--- config.mk ---
export PLATFORM = ihp-sg13g2
export DESIGN_NAME = mc_control_fsm_flat
export DESIGN_NICKNAME = d
export VERILOG_FILES = /design/src/rtl/mc_control_fsm_if.sv /design/src/rtl/mc_control_fsm.sv /design/src/flat_wrapper.sv
export SDC_FILE = /design/constraint.sdc
export NUM_CORES = 1
export LEC_CHECK = 0
export ABC_CLOCK_PERIOD_IN_PS = 1300
export BUFFER_PORTS_ARGS = -buffer_cell sg13g2_buf_2
export CAP_MARGIN = 20
export CORE_MARGIN = 24
export CORE_UTILIZATION = 45
export CTS_CLUSTER_SIZE = 6
export DETAILED_ROUTE_END_ITERATION = 16
export GPL_ROUTABILITY_DRIVEN = 1
export GPL_TIMING_DRIVEN = 0
export PLACE_DENSITY = 0.91
export SLEW_MARGIN = 20
export SYNTH_ARGS = -nofsm -noshare
export SYNTH_HDL_FRONTEND = slang
export SYNTH_SLANG_ARGS = --single-unit
export TNS_END_PERCENT = 5
--- constraint.sdc ---
create_clock -name clk -period 1.3 [get_ports clk]
set_clock_uncertainty 0.1 [all_clocks]
set_input_delay 0.26 -clock clk [delete_from_list [all_inputs] [get_ports clk]]
set_output_delay 0.26 -clock clk [all_outputs]
set_load 0.1 [all_outputs]
--- src/rtl/mc_control_fsm_if.sv ---
// Memory bus between the multi-cycle sequencer and the shared memory.
// The sequencer drives strobes and address select; memory answers with ready.
interface mc_control_fsm_if;
  logic mem_read;
  logic mem_write;
  logic iord;
  logic mem_ready;

  modport master (
    output mem_read,
    output mem_write,
    output iord,
    input  mem_ready
  );

  modport slave (
    input  mem_read,
    input  mem_write,
    input  iord,
    output mem_ready
  );
endinterface

--- src/rtl/mc_control_fsm.sv ---
// Multi-cycle RISC-V sequencer with memory watchdog and illegal-opcode trap.
// Optional perf counters: define MC_PERF_CNT_EN to build cycle/instret.
module mc_control_fsm #(
  parameter int TIMEOUT = 16
) (
  input  logic               clk,
  input  logic               rst,
  mc_control_fsm_if.master   bus,
  input  logic [6:0]         opcode,
  input  logic               zero,
  output logic               ir_write,
  output logic               pc_write,
  output logic               pc_src,
  output logic               reg_write,
  output logic               memtoreg,
  output logic [1:0]         alusrca,
  output logic [1:0]         alusrcb,
  output logic [1:0]         aluop,
  output logic [1:0]         immsel,
  output logic [3:0]         state,
  output logic [1:0]         fault,
  output logic [31:0]        cycle_cnt,
  output logic [31:0]        instret_cnt
);

  typedef enum logic [3:0] {
    S_FETCH  = 4'd0,
    S_DECODE = 4'd1,
    S_MEMADR = 4'd2,
    S_MEMRD  = 4'd3,
    S_MEMWB  = 4'd4,
    S_MEMWR  = 4'd5,
    S_EXEC_R = 4'd6,
    S_ALUWB  = 4'd7,
    S_BRANCH = 4'd8,
    S_FAULT  = 4'd9
  } state_e;

  localparam logic [6:0] OP_R  = 7'b0110011;
  localparam logic [6:0] OP_LD = 7'b0000011;
  localparam logic [6:0] OP_ST = 7'b0100011;
  localparam logic [6:0] OP_BR = 7'b1100011;
  localparam logic [7:0] TO_LAST = 8'(TIMEOUT - 1);

  state_e     state_q, state_d;
  logic [7:0] wait_q, wait_d;
  logic [1:0] fault_q, fault_d;

  logic mem_rd, mem_wr, ir_wr, pc_wr, reg_wr;
  logic to_hit;

  assign to_hit = (wait_q == TO_LAST);

  always_comb begin
    state_d  = state_q;
    wait_d   = '0;
    fault_d  = fault_q;
    mem_rd   = 1'b0;
    mem_wr   = 1'b0;
    ir_wr    = 1'b0;
    pc_wr    = 1'b0;
    reg_wr   = 1'b0;
    bus.iord = 1'b0;
    pc_src   = 1'b0;
    memtoreg = 1'b0;
    alusrca  = 2'b00;
    alusrcb  = 2'b00;
    aluop    = 2'b00;
    immsel   = 2'b00;
    case (state_q)
      S_FETCH: begin
        mem_rd  = 1'b1;
        alusrcb = 2'b01;
        if (bus.mem_ready) begin
          ir_wr   = 1'b1;
          pc_wr   = 1'b1;
          state_d = S_DECODE;
        end else if (to_hit) begin
          state_d = S_FAULT;
          fault_d = 2'b10;
        end else begin
          wait_d = wait_q + 8'd1;
        end
      end
      S_DECODE: begin
        alusrca = 2'b01;
        alusrcb = 2'b10;
        immsel  = 2'b10;
        case (opcode)
          OP_LD, OP_ST: state_d = S_MEMADR;
          OP_R:         state_d = S_EXEC_R;
          OP_BR:        state_d = S_BRANCH;
          default: begin
            state_d = S_FAULT;
            fault_d = 2'b01;
          end
        endcase
      end
      S_MEMADR: begin
        alusrca = 2'b10;
        alusrcb = 2'b10;
        if (opcode == OP_ST) begin
          immsel  = 2'b01;
          state_d = S_MEMWR;
        end else begin
          state_d = S_MEMRD;
        end
      end
      S_MEMRD: begin
        mem_rd   = 1'b1;
        bus.iord = 1'b1;
        if (bus.mem_ready) begin
          state_d = S_MEMWB;
        end else if (to_hit) begin
          state_d = S_FAULT;
          fault_d = 2'b10;
        end else begin
          wait_d = wait_q + 8'd1;
        end
      end
      S_MEMWB: begin
        reg_wr   = 1'b1;
        memtoreg = 1'b1;
        state_d  = S_FETCH;
      end
      S_MEMWR: begin
        mem_wr   = 1'b1;
        bus.iord = 1'b1;
        immsel   = 2'b01;
        if (bus.mem_ready) begin
          state_d = S_FETCH;
        end else if (to_hit) begin
          state_d = S_FAULT;
          fault_d = 2'b10;
        end else begin
          wait_d = wait_q + 8'd1;
        end
      end
      S_EXEC_R: begin
        alusrca = 2'b10;
        aluop   = 2'b10;
        state_d = S_ALUWB;
      end
      S_ALUWB: begin
        reg_wr  = 1'b1;
        state_d = S_FETCH;
      end
      S_BRANCH: begin
        alusrca = 2'b10;
        aluop   = 2'b01;
        pc_src  = 1'b1;
        pc_wr   = zero;
        state_d = S_FETCH;
      end
      S_FAULT: begin
        state_d = S_FAULT;
      end
      default: begin
        state_d = S_FAULT;
        fault_d = 2'b01;
      end
    endcase
  end

  // Strobes are masked during reset so an aborted instruction writes nothing.
  assign bus.mem_read  = mem_rd & ~rst;
  assign bus.mem_write = mem_wr & ~rst;
  assign ir_write      = ir_wr & ~rst;
  assign pc_write      = pc_wr & ~rst;
  assign reg_write     = reg_wr & ~rst;
  assign state         = state_q;
  assign fault         = fault_q;

  always_ff @(posedge clk) begin
    if (rst) begin
      state_q <= S_FETCH;
      wait_q  <= '0;
      fault_q <= 2'b00;
    end else begin
      state_q <= state_d;
      wait_q  <= wait_d;
      fault_q <= fault_d;
    end
  end

`ifdef MC_PERF_CNT_EN
  logic [31:0] cycle_q, cycle_d;
  logic [31:0] instret_q, instret_d;
  logic        retire;

  always_comb begin
    retire = 1'b0;
    case (state_q)
      S_MEMWB, S_ALUWB, S_BRANCH: retire = 1'b1;
      S_MEMWR: retire = bus.mem_ready;
      default: retire = 1'b0;
    endcase
    cycle_d   = cycle_q;
    instret_d = instret_q;
    if (state_q != S_FAULT) cycle_d = cycle_q + 32'd1;
    if (retire) instret_d = instret_q + 32'd1;
  end

  always_ff @(posedge clk) begin
    if (rst) begin
      cycle_q   <= '0;
      instret_q <= '0;
    end else begin
      cycle_q   <= cycle_d;
      instret_q <= instret_d;
    end
  end

  assign cycle_cnt   = cycle_q;
  assign instret_cnt = instret_q;
`else
  assign cycle_cnt   = '0;
  assign instret_cnt = '0;
`endif

endmodule

--- src/flat_wrapper.sv ---
// flat-port wrapper written by rule: the top's interface ports become plain ports
module mc_control_fsm_flat 
#(
  parameter int TIMEOUT = 16
)
  (clk, rst, opcode, zero, ir_write, pc_write, pc_src, reg_write, memtoreg, alusrca, alusrcb, aluop, immsel, state, fault, cycle_cnt, instret_cnt, bus_mem_read, bus_mem_write, bus_iord, bus_mem_ready);
  mc_control_fsm_if bus_i ();
  input  logic clk;
  input  logic rst;
  input  logic [6:0] opcode;
  input  logic zero;
  output logic ir_write;
  output logic pc_write;
  output logic pc_src;
  output logic reg_write;
  output logic memtoreg;
  output logic [1:0] alusrca;
  output logic [1:0] alusrcb;
  output logic [1:0] aluop;
  output logic [1:0] immsel;
  output logic [3:0] state;
  output logic [1:0] fault;
  output logic [31:0] cycle_cnt;
  output logic [31:0] instret_cnt;
  output wire logic [$bits(bus_i.mem_read)-1:0] bus_mem_read;
  output wire logic [$bits(bus_i.mem_write)-1:0] bus_mem_write;
  output wire logic [$bits(bus_i.iord)-1:0] bus_iord;
  input wire logic [$bits(bus_i.mem_ready)-1:0] bus_mem_ready;
  assign bus_mem_read = bus_i.mem_read;
  assign bus_mem_write = bus_i.mem_write;
  assign bus_iord = bus_i.iord;
  assign bus_i.mem_ready = bus_mem_ready;
  mc_control_fsm #(.TIMEOUT(TIMEOUT)) u_core (.clk(clk), .rst(rst), .bus(bus_i), .opcode(opcode), .zero(zero), .ir_write(ir_write), .pc_write(pc_write), .pc_src(pc_src), .reg_write(reg_write), .memtoreg(memtoreg), .alusrca(alusrca), .alusrcb(alusrcb), .aluop(aluop), .immsel(immsel), .state(state), .fault(fault), .cycle_cnt(cycle_cnt), .instret_cnt(instret_cnt));
endmodule
* Word-level counts from Yosys, hierarchy flattened *
Cells that the tools add are included.
Widths: inputs -> output; s select.

word-level totals
  bits in registers = 14
  bits of input ports = 11
  output and inout port bits = 86
  word-level logic and storage cells = 67

cells by class
  add/subtract/negate cells = 1
  eq/ne operators = 17
  multiplexer cells = 25
  bitwise gates (word level) = 8
  reductions and logical operators = 13

operators with widths
  cell                 number
  $pmux 4 s7           1
  $eq 4x3->1 const B   4
  $mux 4               4
  $eq 7x6->1 const B   2
  $pmux 2 s2           3
  $pmux 2 s3           2
  $pmux 4 s3           1
  $reduce_or 2->1      5
  $mux 1               9
  $reduce_or 3->1      3
  $add 8x1->8 const B  1
  $eq 4x2->1 const B   2
  $eq 4x4->1 const B   2
  $eq 8x4->1 const B   1
  $reduce_or 4->1      2
  $eq 7x2->1 const B   1
  $eq 7x7->1 const B   1
  $mux 2               3
  $reduce_or 6->1      1
  $and 1x1->1          5
  $eq 4x1->1 const B   1
  $logic_not 4->1      1
  $ne 2x2->1 const B   2
  $reduce_and 4->1     1
  4 further kinds      6

* Logic depth before layout (Yosys ltp) *
Gate-level depths: netlist (run 1).

  word-level depth = 4
  mapped depth = 6
  mapped depth without buffers = 5

* Least setup slack after synthesis (run 1) *
OpenSTA, ideal clock, no wires.

  path kind = register to output
  start = register u_core.state_q[0], in the netlist u_core.state[0]
  end = output port pc_write
  data arrival time = 2.554 ns
  required time = 0.940 ns
  path slack = -1.614 ns
  cell stages (with the launch flop) = 6
  path buffers = 2
  cell sequence = dfrbpq_1 buf_8 buf_2 nor3_1 nand2_1 a21oi_1

between the ends
  cells in the longest elaborated chain, start to end = 3
  elaborated cells between the ends (all ways) = 4
  those cells by class = eq/ne (1); mux (1); bitwise (1); reduce/logical (1)

RTL lines
  item                                                  RTL line               text
  from (decl)                                           mc_control_fsm.sv:45   state_e state_q, state_d;
  from (signal assigned)                                mc_control_fsm.sv:180  state_q <= state_d;
  $eq 4x4->1 / $logic_not 4->1 (equally long branches)  mc_control_fsm.sv:70   case (state_q)
  $pmux 1 s2 *                                          mc_control_fsm.sv:70
  $and 1x1->1 *                                         mc_control_fsm.sv:169  assign pc_write = pc_wr & ~rst;
  to (decl)                                             flat_wrapper.sv:13     output logic pc_write;

Every way passes the cells marked *; elsewhere a longest branch is shown, timed or not.

* Worst setup path in the final report (run 1) *
  start = register u_core.state_q[1], in the netlist u_core.state[1]
  end = output port bus_mem_read

between the ends
  cells in the longest elaborated chain, start to end = 4
  elaborated cells between the ends (all ways) = 5
  those cells by class = eq/ne (1); mux (1); bitwise (1); reduce/logical (2)

RTL lines
  item                                                  RTL line               text
  $eq 4x2->1 / $logic_not 4->1 (equally long branches)  mc_control_fsm.sv:70
  $reduce_or 2->1 (no line) *                           -
  $mux 1 *                                              mc_control_fsm.sv:70
  $and 1x1->1 *                                         mc_control_fsm.sv:166  assign bus.mem_read = mem_rd & ~rst;
  to (decl)                                             flat_wrapper.sv:25     output wire logic [$bits(bus_i.mem_read)-1:0] bus_mem_read;

Marked as above.

==> summary.md, run 1 <==
| Metric | Value |
|---|---|
| PwrDens | 471 nW/um^2 |
| Leak | 106 nW |
| Yosys cell types | 36 |
| Violated checks | negative setup slack |
| Vias in the first global route | 1,523 |
| Fin crit share | 109% |
| Gr usage total | 6.78% |
| Final Hold Fails | 0 |
| Yosys top cell area share | 28.7% |
| Syn Area/Cell | 11.9 sq um |
| Antenna viol nets, final | 0 |
| Post-synth top cells | 67 x buf_1, 18 x nor2_1, 14 x dfrbpq_1 |
| Post-synth top flop | dfrbpq_1 |
| IO Port Bufs | 32 |
| Initial DRC count | 66 |
| Overflow after GRT | 0 |
| Post-synthesis compound-gate area fraction | 11.5% |
| Clock-pin slew on the worst setup and hold paths | ~0.050 ns |
| Share of layout cells above drive strength 1 | 24.8% |
| Post-synthesis simple-gate area fraction | 28.2% |
| Required @ worst endpoint | 0.94 ns |
| Tap Count | 0 |
| Worst-Skew Late Latency | 0.17 ns |
| Largest fanout on the critical path | 8 |
| Worst-Margin Slew | approximately 0.22 ns |
| First-pass GRT wire length | around 11,000 um |
| Pin count of the biggest net entering global routing | 9 |
| Antenna fix cells | 0 |
| Synthesis Warnings | 1 |
| Routed Metal3 length | 2870 um |
| Post-Syn Area | 2390 sq um |
| # H-tree levels | 1 |
| Hold Crit Class | flip-flop to flip-flop |
| Most frequent cell after synthesis | buf_1 |
| Cts bufs inserted | 3 |
| Post-DR wirelength/cell | roughly 23 um |
| RSZ-0062 raised after global routing | true |
| Mux cell area share after synthesis | 0.760% |
| Syn Inst Count | 201 |
| CTS root buffer | buf_4 |
| CTS tree | built |
| Post-synthesis xor/xnor area fraction | 4.87% |
| IO Pins | 97 |
| Final WL | between 7000 and 8000 um |
| CP Launch Type | flip-flop |
| Starting Density | 48.4% |
| Hold-fix buffers, CTS | 0 |
| Setup TNS Final | -0.696 ns |
| Final setup fails | 14 |
| Setup Slack @ Placement | -0.118 ns |
| Sum of routed wire segments on Metal2 | 4270 um |
| DIE AREA | 14,600 sq um |
| Die Ht | ~120 um |
| Initial antenna violation count | 0 |
| Part of the Yosys area used for sequential elements | 28.7% |
| Largest family of logic cells by synthesized area | simple AND/OR/NAND/NOR gates |
| Setup WS post-layout | -0.119 ns |
| Clock sink count | 14 |
| Final Critical Period | 1.42 ns |
| Cells after DPL | 314 |
| Row Count | 18 |
| Nets | 338 |
| Via Count | between 1.5k and 2k |
| Max Slew Vio Count | 0 |
| Synth Register Bits | 14 |
| Post-synthesis cell type with the largest combined area | dfrbpq_1 |
| GP Congestion | 0.585 |
| Core Region | 4930 sq um |
| Max VDD drop | ~4.3 mV |
| Top post-synthesis cells by area | dfrbpq_1 29%, buf_1 20%, nor2_1 5.5% |
| Area grow syn2layout | 59.5% |
| Finished Layout Cells | roughly 330 |
| Tot Pwr | 1.79 mW |
| Max-fanout violation count | 0 |
| Longest Clk Path Bufs | 2 |
| Fill cells | about 200 |
| Max-cap viol count | 0 |
| Status | complete, but fails checks |
| Routed wl Metal4 | 501 um |
| CP endpoint kind | output pin |
| Drt first pass iters | 4 |
| Final Util | between 70% and 80% |
| Chip width | 121 um |
| Crit path kind | flip-flop to output pin |
| # DRC | 0 |
| Max_slew headroom | 91.2% |
| HPWL Detailed | 5810 um |
| Critical Path AT | 1.06 ns |
| Max Clk Rate | 705 MHz |
| Vias per cell | 4.67 |
## state kept, by name (all words and copies together), names as in the netlist
signal / flops
u_core.state: 4
u_core.fault: 2
u_core.wait_q: 8
## metrics by stage
stage / cell area, sq um / hold WS (ns)
4_1_cts: 3750 / 0.201
2_1_floorplan: 2990 / 0.179
3_5_place_dp: 3310 / 0.178
3_3_place_gp: 3280 / 0.179
5_1_grt: 3800 / 0.215
6_report: 3800 / 0.192
## cells by family after synthesis
family                    Yosys count
AOI/OAI and AO/OA                  27
xor gates and xnor gates            8
buffers and inverters              77
DFF                                14
muxes                               1
other                               2
and+or+nand+nor                    72
## per-layer routing
layer	GRT usage, %	vias to the layer above	part of all wire, %
Metal1	-	775	-
Metal2	18.1	668	56
Metal3	9.67	79	38
Metal4	0.457	0	6.6
Metal5	0	-	0
## timing repair
item | 4_1_cts | 5_1_grt
gates resized for setup | 52 | 7
endpoints found under the setup margin | 23 | 17
pin swaps | 11 | 4
endpoints found under the hold margin | 0 | 0
setup buffers | 7 | 1
gates cloned | 0 | 0
## layout by cell type, fill, tap and decap left out, types with 4 or more instances in the layout
cell / count
nor2_1: 11
a21oi_1: 10
o21ai_1: 8
tiehi: 14
xor2_1: 6
nor3_2: 5
buf_4: 7
nand2_1: 7
tielo: 64
dfrbpq_2: 4
nand2b_1: 5
buf_1: 76
nand2_2: 8
buf_2: 19
buf_8: 18
nor3_1: 4
nor2_2: 9
dfrbpq_1: 10
## worst paths after layout
| kind | start | endpoint | slack (ns) | depth (start not counted) |
|---|---|---|---|---|
| max | u_core.state[1] | bus_mem_read | -0.12 | 6 |
| min | u_core.fault[1] | u_core.fault[1] | 0.19 | 2 |
| max reg2reg | u_core.state[1] | u_core.state[2] | -0.02 | 8 |
| min reg2reg | u_core.fault[1] | u_core.fault[1] | 0.19 | 2 |
## worst max-delay path, stage by stage (launching register included)
cell and delay [ns]:
dfrbpq_2 0.22, buf_8 0.09, buf_8 0.08, nand2b_2 0.06, nand2_2 0.08, nor3_1 0.19, buf_8 0.17
## where the power goes
| group | total, mW | switching, mW | internal (mW) |
|---|---|---|---|
| Sequential | 0.617 | 0.00967 | 0.608 |
| Combinational | 0.997 | 0.757 | 0.240 |
| Clock | 0.179 | 0.0848 | 0.0937 |
## area by class of cell
type                            instances  area (sq um)  share of cell area (%)
Multi-Input combinational cell        108          1170                    30.8
Sequential cell                        14           693                    18.2
Timing Repair Buffer                   45           673                    17.7
Buffer                                 73           617                    16.2
Tie cell                               78           566                    14.9
Clock buffer                            4          50.8                    1.34
Inverter                                4          34.5                   0.906
No activity file was read; power rests on OpenSTA's default activity.
==> run 2: changes to the inputs <==
--- a/config.mk
+++ b/config.mk
@@ -15,6 +15,7 @@
 export GPL_ROUTABILITY_DRIVEN = 1
 export GPL_TIMING_DRIVEN = 0
 export PLACE_DENSITY = 0.91
+export SETUP_SLACK_MARGIN = 0.4
 export SLEW_MARGIN = 20
 export SYNTH_ARGS = -nofsm -noshare
 export SYNTH_HDL_FRONTEND = slang
==> run 2 against run 1 <==
The run still ends with negative setup slack unresolved. First-iteration DRC count up 41%. Critical endpoint is now pc_write. Combinational power is 4% higher. Critical path depth rose by 1. Core utilization rose by 4.0 points. Clock power hardly changed. Register-to-register slack better by 0.03 ns. Fmax increased by 2.0%.
==> summary.md, run 2 (synthesized netlist as in run 1, its figures left out) <==
| Metric | Value |
|---|---|
| R2r setup slk | 0.01 ns |
| Max-cap viol count | 0 |
| Status | complete, but fails checks |
| HPWL Detailed | a little under 6000 um |
| Largest reg by FF count | u_core.wait_q |
| Drt first pass iters | 4 |
| PwrDens | 461 nW/um^2 |
| Routed Metal3 length | 2850 um |
| RSZ-0062 raised after global routing | true |
| Final Cell Area | 4000 sq um |
| Cts bufs inserted | 3 |
| Antenna fix cells | 0 |
| CP Launch Type | flip-flop |
| DIE AREA | roughly 15,000 sq um |
| Final WL | 7790 um |
| Vias in the first global route | 1,542 |
| First-pass GRT wire length | between 10,000 and 15,000 um |
| Worst-Margin Slew | 0.229 ns |
| CTS root buffer | buf_4 |
| Share of layout cells above drive strength 1 | 29.8% |
| Cells after DPL | approximately 310 |
| Routed wl Metal4 | 696 um |
| Max Clk Rate | 719 MHz |
| Via Count | 1,506 |
| Tap Count | 0 |
| Critical path's slowest cell | dfrbpq_2 |
| Final Critical Period | 1.39 ns |
| Nets | approximately 340 |
| Vias per cell | 4.62 |
| Pin count of the biggest net entering global routing | 9 |
| Longest Clk Path Bufs | 2 |
| Largest fanout on the critical path | 4 |
| Max_slew headroom | 90.9% |
| Initial DRC count | 93 |
| Commonest non-fill, non-tap cell in the layout | buf_1 |
| Die Ht | 121 um |
| Fill cells | 190 |
| Cell family with most CP delay | simple AND/OR/NAND/NOR gates |
| Fin crit share | 107% |
| Antenna viol nets, final | 0 |
| Final setup fails | 14 |
| Max-fanout violation count | 0 |
| Row Count | 18 |
| Gr usage total | 7.21% |
| CP bufs+invs | 2 |
| Crit path kind | flip-flop to output pin |
| Max Slew Vio Count | 0 |
| Initial antenna violation count | 0 |
| Final Hold Fails | 0 |
| Post-DR wirelength/cell | 23.9 um |
| GP Congestion | 0.585 |
| Core Region | approximately 4900 sq um |
| Required @ worst endpoint | 0.94 ns |
| Starting Density | approximately half |
| Largest register FFs | 8 |
| Worst-Skew Late Latency | 0.17 ns |
| Finished Layout Cells | 326 |
| Leak | 102 nW |
| Setup WS post-layout | -0.0912 ns |
| IO Port Bufs | 32 |
| Post-place instance area | roughly 3300 sq um |
| Hold-fix buffers, CTS | 0 |
| Commonest cells after routing, fill and taps aside | 70 x buf_1, 64 x tielo, 21 x buf_2 |
| Clock-pin slew on the worst setup and hold paths | 0.05 ns |
| Worst path most repeated cell | nor2_2 |
| # H-tree levels | 1 |
| Crit path cell chain | buf_2, nor2_2, nand2b_1, nor2_2, nand2_2, a21oi_2, buf_8 |
| Critical Path AT | 1.03 ns |
| CP endpoint kind | output pin |
| Tot Pwr | 1.84 mW |
| Overflow after GRT | 0 |
| Clock sink count | 14 |
| Violated checks | negative setup slack |
| Area grow syn2layout | 67.8% |
| Chip width | 121 um |
| Max VDD drop | 3.75 mV |
| CTS tree | built |
| Hold Crit Class | flip-flop to flip-flop |
| # DRC | 0 |
| IO Pins | 97 |
| Max stage delay on crit path | 0.21 ns |
| Sum of routed wire segments on Metal2 | ~4200 um |
-- run 2: stage by stage --
| stage | setup WS (ns) | TNS [ns] | hold slack [ns] | utilization (%) |
|---|---|---|---|---|
| 2_1_floorplan | -0.643 | -7.15 | 0.179 | - |
| 3_3_place_gp | -0.0722 | -0.0956 | 0.179 | 66.4 |
| 3_5_place_dp | -0.118 | -0.861 | 0.178 | 67.2 |
| 4_1_cts | -0.0608 | -0.252 | 0.209 | 79.8 |
| 5_1_grt | -0.165 | -1.63 | 0.202 | 81.2 |
| 6_report | -0.0912 | -0.569 | 0.186 | 81.2 |
-- run 2: final timing paths --
| check | to | from | depth (start not counted) |
|---|---|---|---|
| worst max-delay path | pc_write | u_core.state[1] | 7 |
| worst min-delay path | u_core.wait_q[0] | u_core.wait_q[0] | 1 |
| worst max register to register | u_core.state[2] | u_core.state[1] | 8 |
| worst min register to register | u_core.wait_q[0] | u_core.wait_q[0] | 1 |
-- run 2: what timing repair did --
action | 4_1_cts | 5_1_grt
setup buffers | 7 | 1
gates resized for setup | 72 | 15
endpoints found under the setup margin | 36 | 35
pin swaps | 24 | 21
-- run 2: power breakdown --
group | switching (mW) | internal, mW
clock | 0.0845 | 0.0937
sequential | 0.0119 | 0.610
combinational | 0.764 | 0.280
total | 0.861 | 0.984
-- run 2: area by class of cell --
cell class / instances / area [sq um] / area share (%)
Inverter: 4 / 34.5 / 0.861
Clock buffer: 4 / 50.8 / 1.27
Sequential cell: 14 / 697 / 17.4
Timing Repair Buffer: 45 / 822 / 20.5
Multi-Input combinational cell: 108 / 1200 / 30.0
Buffer: 73 / 633 / 15.8
Tie cell: 78 / 566 / 14.1
-- run 2: metal layers --
metal   part of all wire, %  global-route usage (%)
Metal5                0.051                       0
Metal4                  8.9                   0.947
Metal3                   37                    9.70
Metal2                   54                    19.5
==> run 3: changes to the inputs <==
--- a/config.mk
+++ b/config.mk
@@ -5,7 +5,7 @@
 export SDC_FILE = /design/constraint.sdc
 export NUM_CORES = 1
 export LEC_CHECK = 0
-export ABC_CLOCK_PERIOD_IN_PS = 1300
+export ABC_CLOCK_PERIOD_IN_PS = 1310
 export BUFFER_PORTS_ARGS = -buffer_cell sg13g2_buf_2
 export CAP_MARGIN = 20
 export CORE_MARGIN = 24
@@ -14,6 +14,7 @@
 export DETAILED_ROUTE_END_ITERATION = 16
 export GPL_ROUTABILITY_DRIVEN = 1
 export GPL_TIMING_DRIVEN = 0
+export MAX_ROUTING_LAYER = Metal4
 export PLACE_DENSITY = 0.91
 export SETUP_SLACK_MARGIN = 0.4
 export SLEW_MARGIN = 20
==> constraint.sdc (replaced) <==
create_clock -name clk -period 1.31 [get_ports clk]
set_clock_uncertainty 0.1 [all_clocks]
set_input_delay 0.262 -clock clk [delete_from_list [all_inputs] [get_ports clk]]
set_output_delay 0.262 -clock clk [all_outputs]
set_load 0.1 [all_outputs]
==> run 3 against run 2 <==
The run still ends with negative setup slack unresolved. Clock power about the same. Die area unchanged. First-iteration DRC count up 5.4%. Highest routed layer is now Metal4. Routed wire length up 3.5%. Setup slack worse by 0.0055 ns. Register-to-register slack about the same. Sequential power down 1%. Largest power group unchanged. Global-route usage up 2.9 points. Critical path depth down 1. Core utilization up 0.26 points. Sequential share of layout area down 0.15 points.
==> summary.md, run 3 (synthesized netlist as in run 1, its figures left out) <==
| Metric | Value |
|---|---|
| Psw | a little under 0.9 mW |
| Final Cell Area | roughly 4000 sq um |
| Worst hold start | u_core.fault[1] |
| Hold Path Cell Cnt | 2 |
| Pin count of the biggest net entering global routing | 9 |
| Die Ht | approximately 120 um |
| Worst-Skew Late Latency | 0.17 ns |
| Starting Density | 48.4% |
| Clock-pin slew on the worst setup and hold paths | approximately 0.05 ns |
| Worst-Margin Slew | 0.221 ns |
| Commonest cells after routing, fill and taps aside | 76 x buf_1, 64 x tielo, 21 x buf_8 |
| PwrDens | 461 nW/um^2 |
| CTS tree | built |
| CP endpoint kind | output pin |
| Area grow syn2layout | 68.3% |
| Max Slew Vio Count | 0 |
| Max VDD drop | 4.00 mV |
| Initial antenna violation count | 0 |
| Gr usage total | 10.1% |
| Final WL | between 8000 and 9000 um |
| Internal power | 0.986 mW |
| Switching part of the total | 46.8% |
| Setup WS post-layout | -0.0966 ns |
| Required @ worst endpoint | 0.95 ns |
| DIE AREA | 14,600 sq um |
| Final Util | between 80% and 90% |
| Largest register FFs | 8 |
| Final Hold Fails | 0 |
| Vias in the first global route | around 1.6k |
| Cts bufs inserted | 3 |
| Antenna fix cells | 0 |
| Hold-fix buffers, CTS | 0 |
| Overflow after GRT | 0 |
| Routed Metal3 length | 2930 um |
| IO Port Bufs | 32 |
| Clock sink count | 14 |
| Critical Path Source | u_core.state[0] |
| CTS root buffer | buf_4 |
| Vias per cell | 4.71 |
| Fin crit share | 107% |
| Cell count of the worst reg-to-reg path | 8 |
| Tap Count | 0 |
| Largest reg by FF count | u_core.wait_q |
| GP Congestion | 0.732 |
| Commonest non-fill, non-tap cell in the layout | buf_1 |
| Via Count | about 1.6k |
| Row Count | 18 |
| Part of the power in registers | between 30% and 40% |
| Crit path kind | flip-flop to output pin |
| Status | complete, but fails checks |
| Violated checks | negative setup slack |
| RSZ-0062 raised after global routing | true |
| Post-place instance area | about 3300 sq um |
| Critical Path AT | between 1 and 1.5 ns |
| Drt first pass iters | 4 |
| Nets | about 340 |
| First-pass GRT wire length | 11,300 um |
| Antenna viol nets, final | 0 |
| Max-fanout violation count | 0 |
| Max-cap viol count | 0 |
| Final Critical Period | ~1.4 ns |
| # H-tree levels | 1 |
| Final setup fails | 15 |
| Hold Crit Class | flip-flop to flip-flop |
| Chip width | 121 um |
| Routed wl Metal4 | 562 um |
| IO Pins | between 90 and 100 |
| Clk pwr share | 9.5% |
| Initial DRC count | around 100 |
| CP Launch Type | flip-flop |
| Sum of routed wire segments on Metal2 | 4580 um |
| Max Clk Rate | 711 MHz |
| Tot Pwr | 1.85 mW |
| # DRC | 0 |
| Largest fanout on the critical path | 6 |
| Core Region | 4930 sq um |
| Longest Clk Path Bufs | 2 |
| Share of layout cells above drive strength 1 | 27.9% |
| Max_slew headroom | 91.2% |
| HPWL Detailed | 5810 um |
| Setup TNS Final | -0.615 ns |
| Comb power frac | 57.4% |
| Critical register-to-register path startpoint | u_core.state[1] |
| Leak | 99.6 nW |
| Post-DR wirelength/cell | 24.4 um |
==> run 3: changes by cell type in the layout (fill, tap and decap cells not counted), sizes merged <==
cell	change
buf	+4
==> run 3: layout make-up <==
cell class	instances	area, sq um
clock buffer	4	50.8
fill	190	916
inverter	4	34.5
tie	78	566
sequential	14	693
multi-input combinational	108	1200
buffer	73	619
timing repair buffer	49	849
==> run 3: critical path: stages, from the launching register on <==
cell      delay [ns]
dfrbpq_2        0.20
buf_8           0.08
buf_1           0.07
nand2b_2        0.12
nor2_2          0.16
buf_2           0.14
buf_16          0.10
==> run 3: repair_timing <==
action,in CTS,in global routing
cloned,0,0
endpoints found under the setup margin,36,36
pin swaps,23,13
gates resized for setup,64,19
setup buffers,7,5
==> run 3: metrics by stage <==
step | setup WS, ns | instances | hold WS, ns
4_1_cts | -0.0528 | 325 | 0.201
6_report | -0.0966 | 330 | 0.215
3_5_place_dp | -0.110 | 314 | 0.178
2_1_floorplan | -0.635 | 277 | 0.179
3_3_place_gp | -0.0662 | 309 | 0.179
5_1_grt | -0.166 | 330 | 0.230
==> run 3: layer usage <==
layer   share of wire, %  GRT usage, %  up-vias
Metal5                 0             -        -
Metal1                 -             -      783
Metal4               7.0         0.816        0
Metal3                36          9.80       89
Metal2                57          19.8      681
==> run 3: path summary, 6_finish.rpt <==
path                                   endpoint  slack, ns
worst max-delay path                  immsel[1]       -0.1
worst min-delay path            u_core.fault[1]       0.21
worst max register to register  u_core.state[2]       0.02
worst min register to register  u_core.fault[1]       0.21
==> run 3: power groups by stage <==
stage	Sequential, mW	Combinational (mW)	Clock (mW)
after floorplan	0.670	0.699	0
after global placement	0.619	0.838	0
after detailed placement	0.620	0.845	0
after CTS	0.612	0.966	0.182
after global routing	0.614	1.10	0.200
final	0.614	1.06	0.176
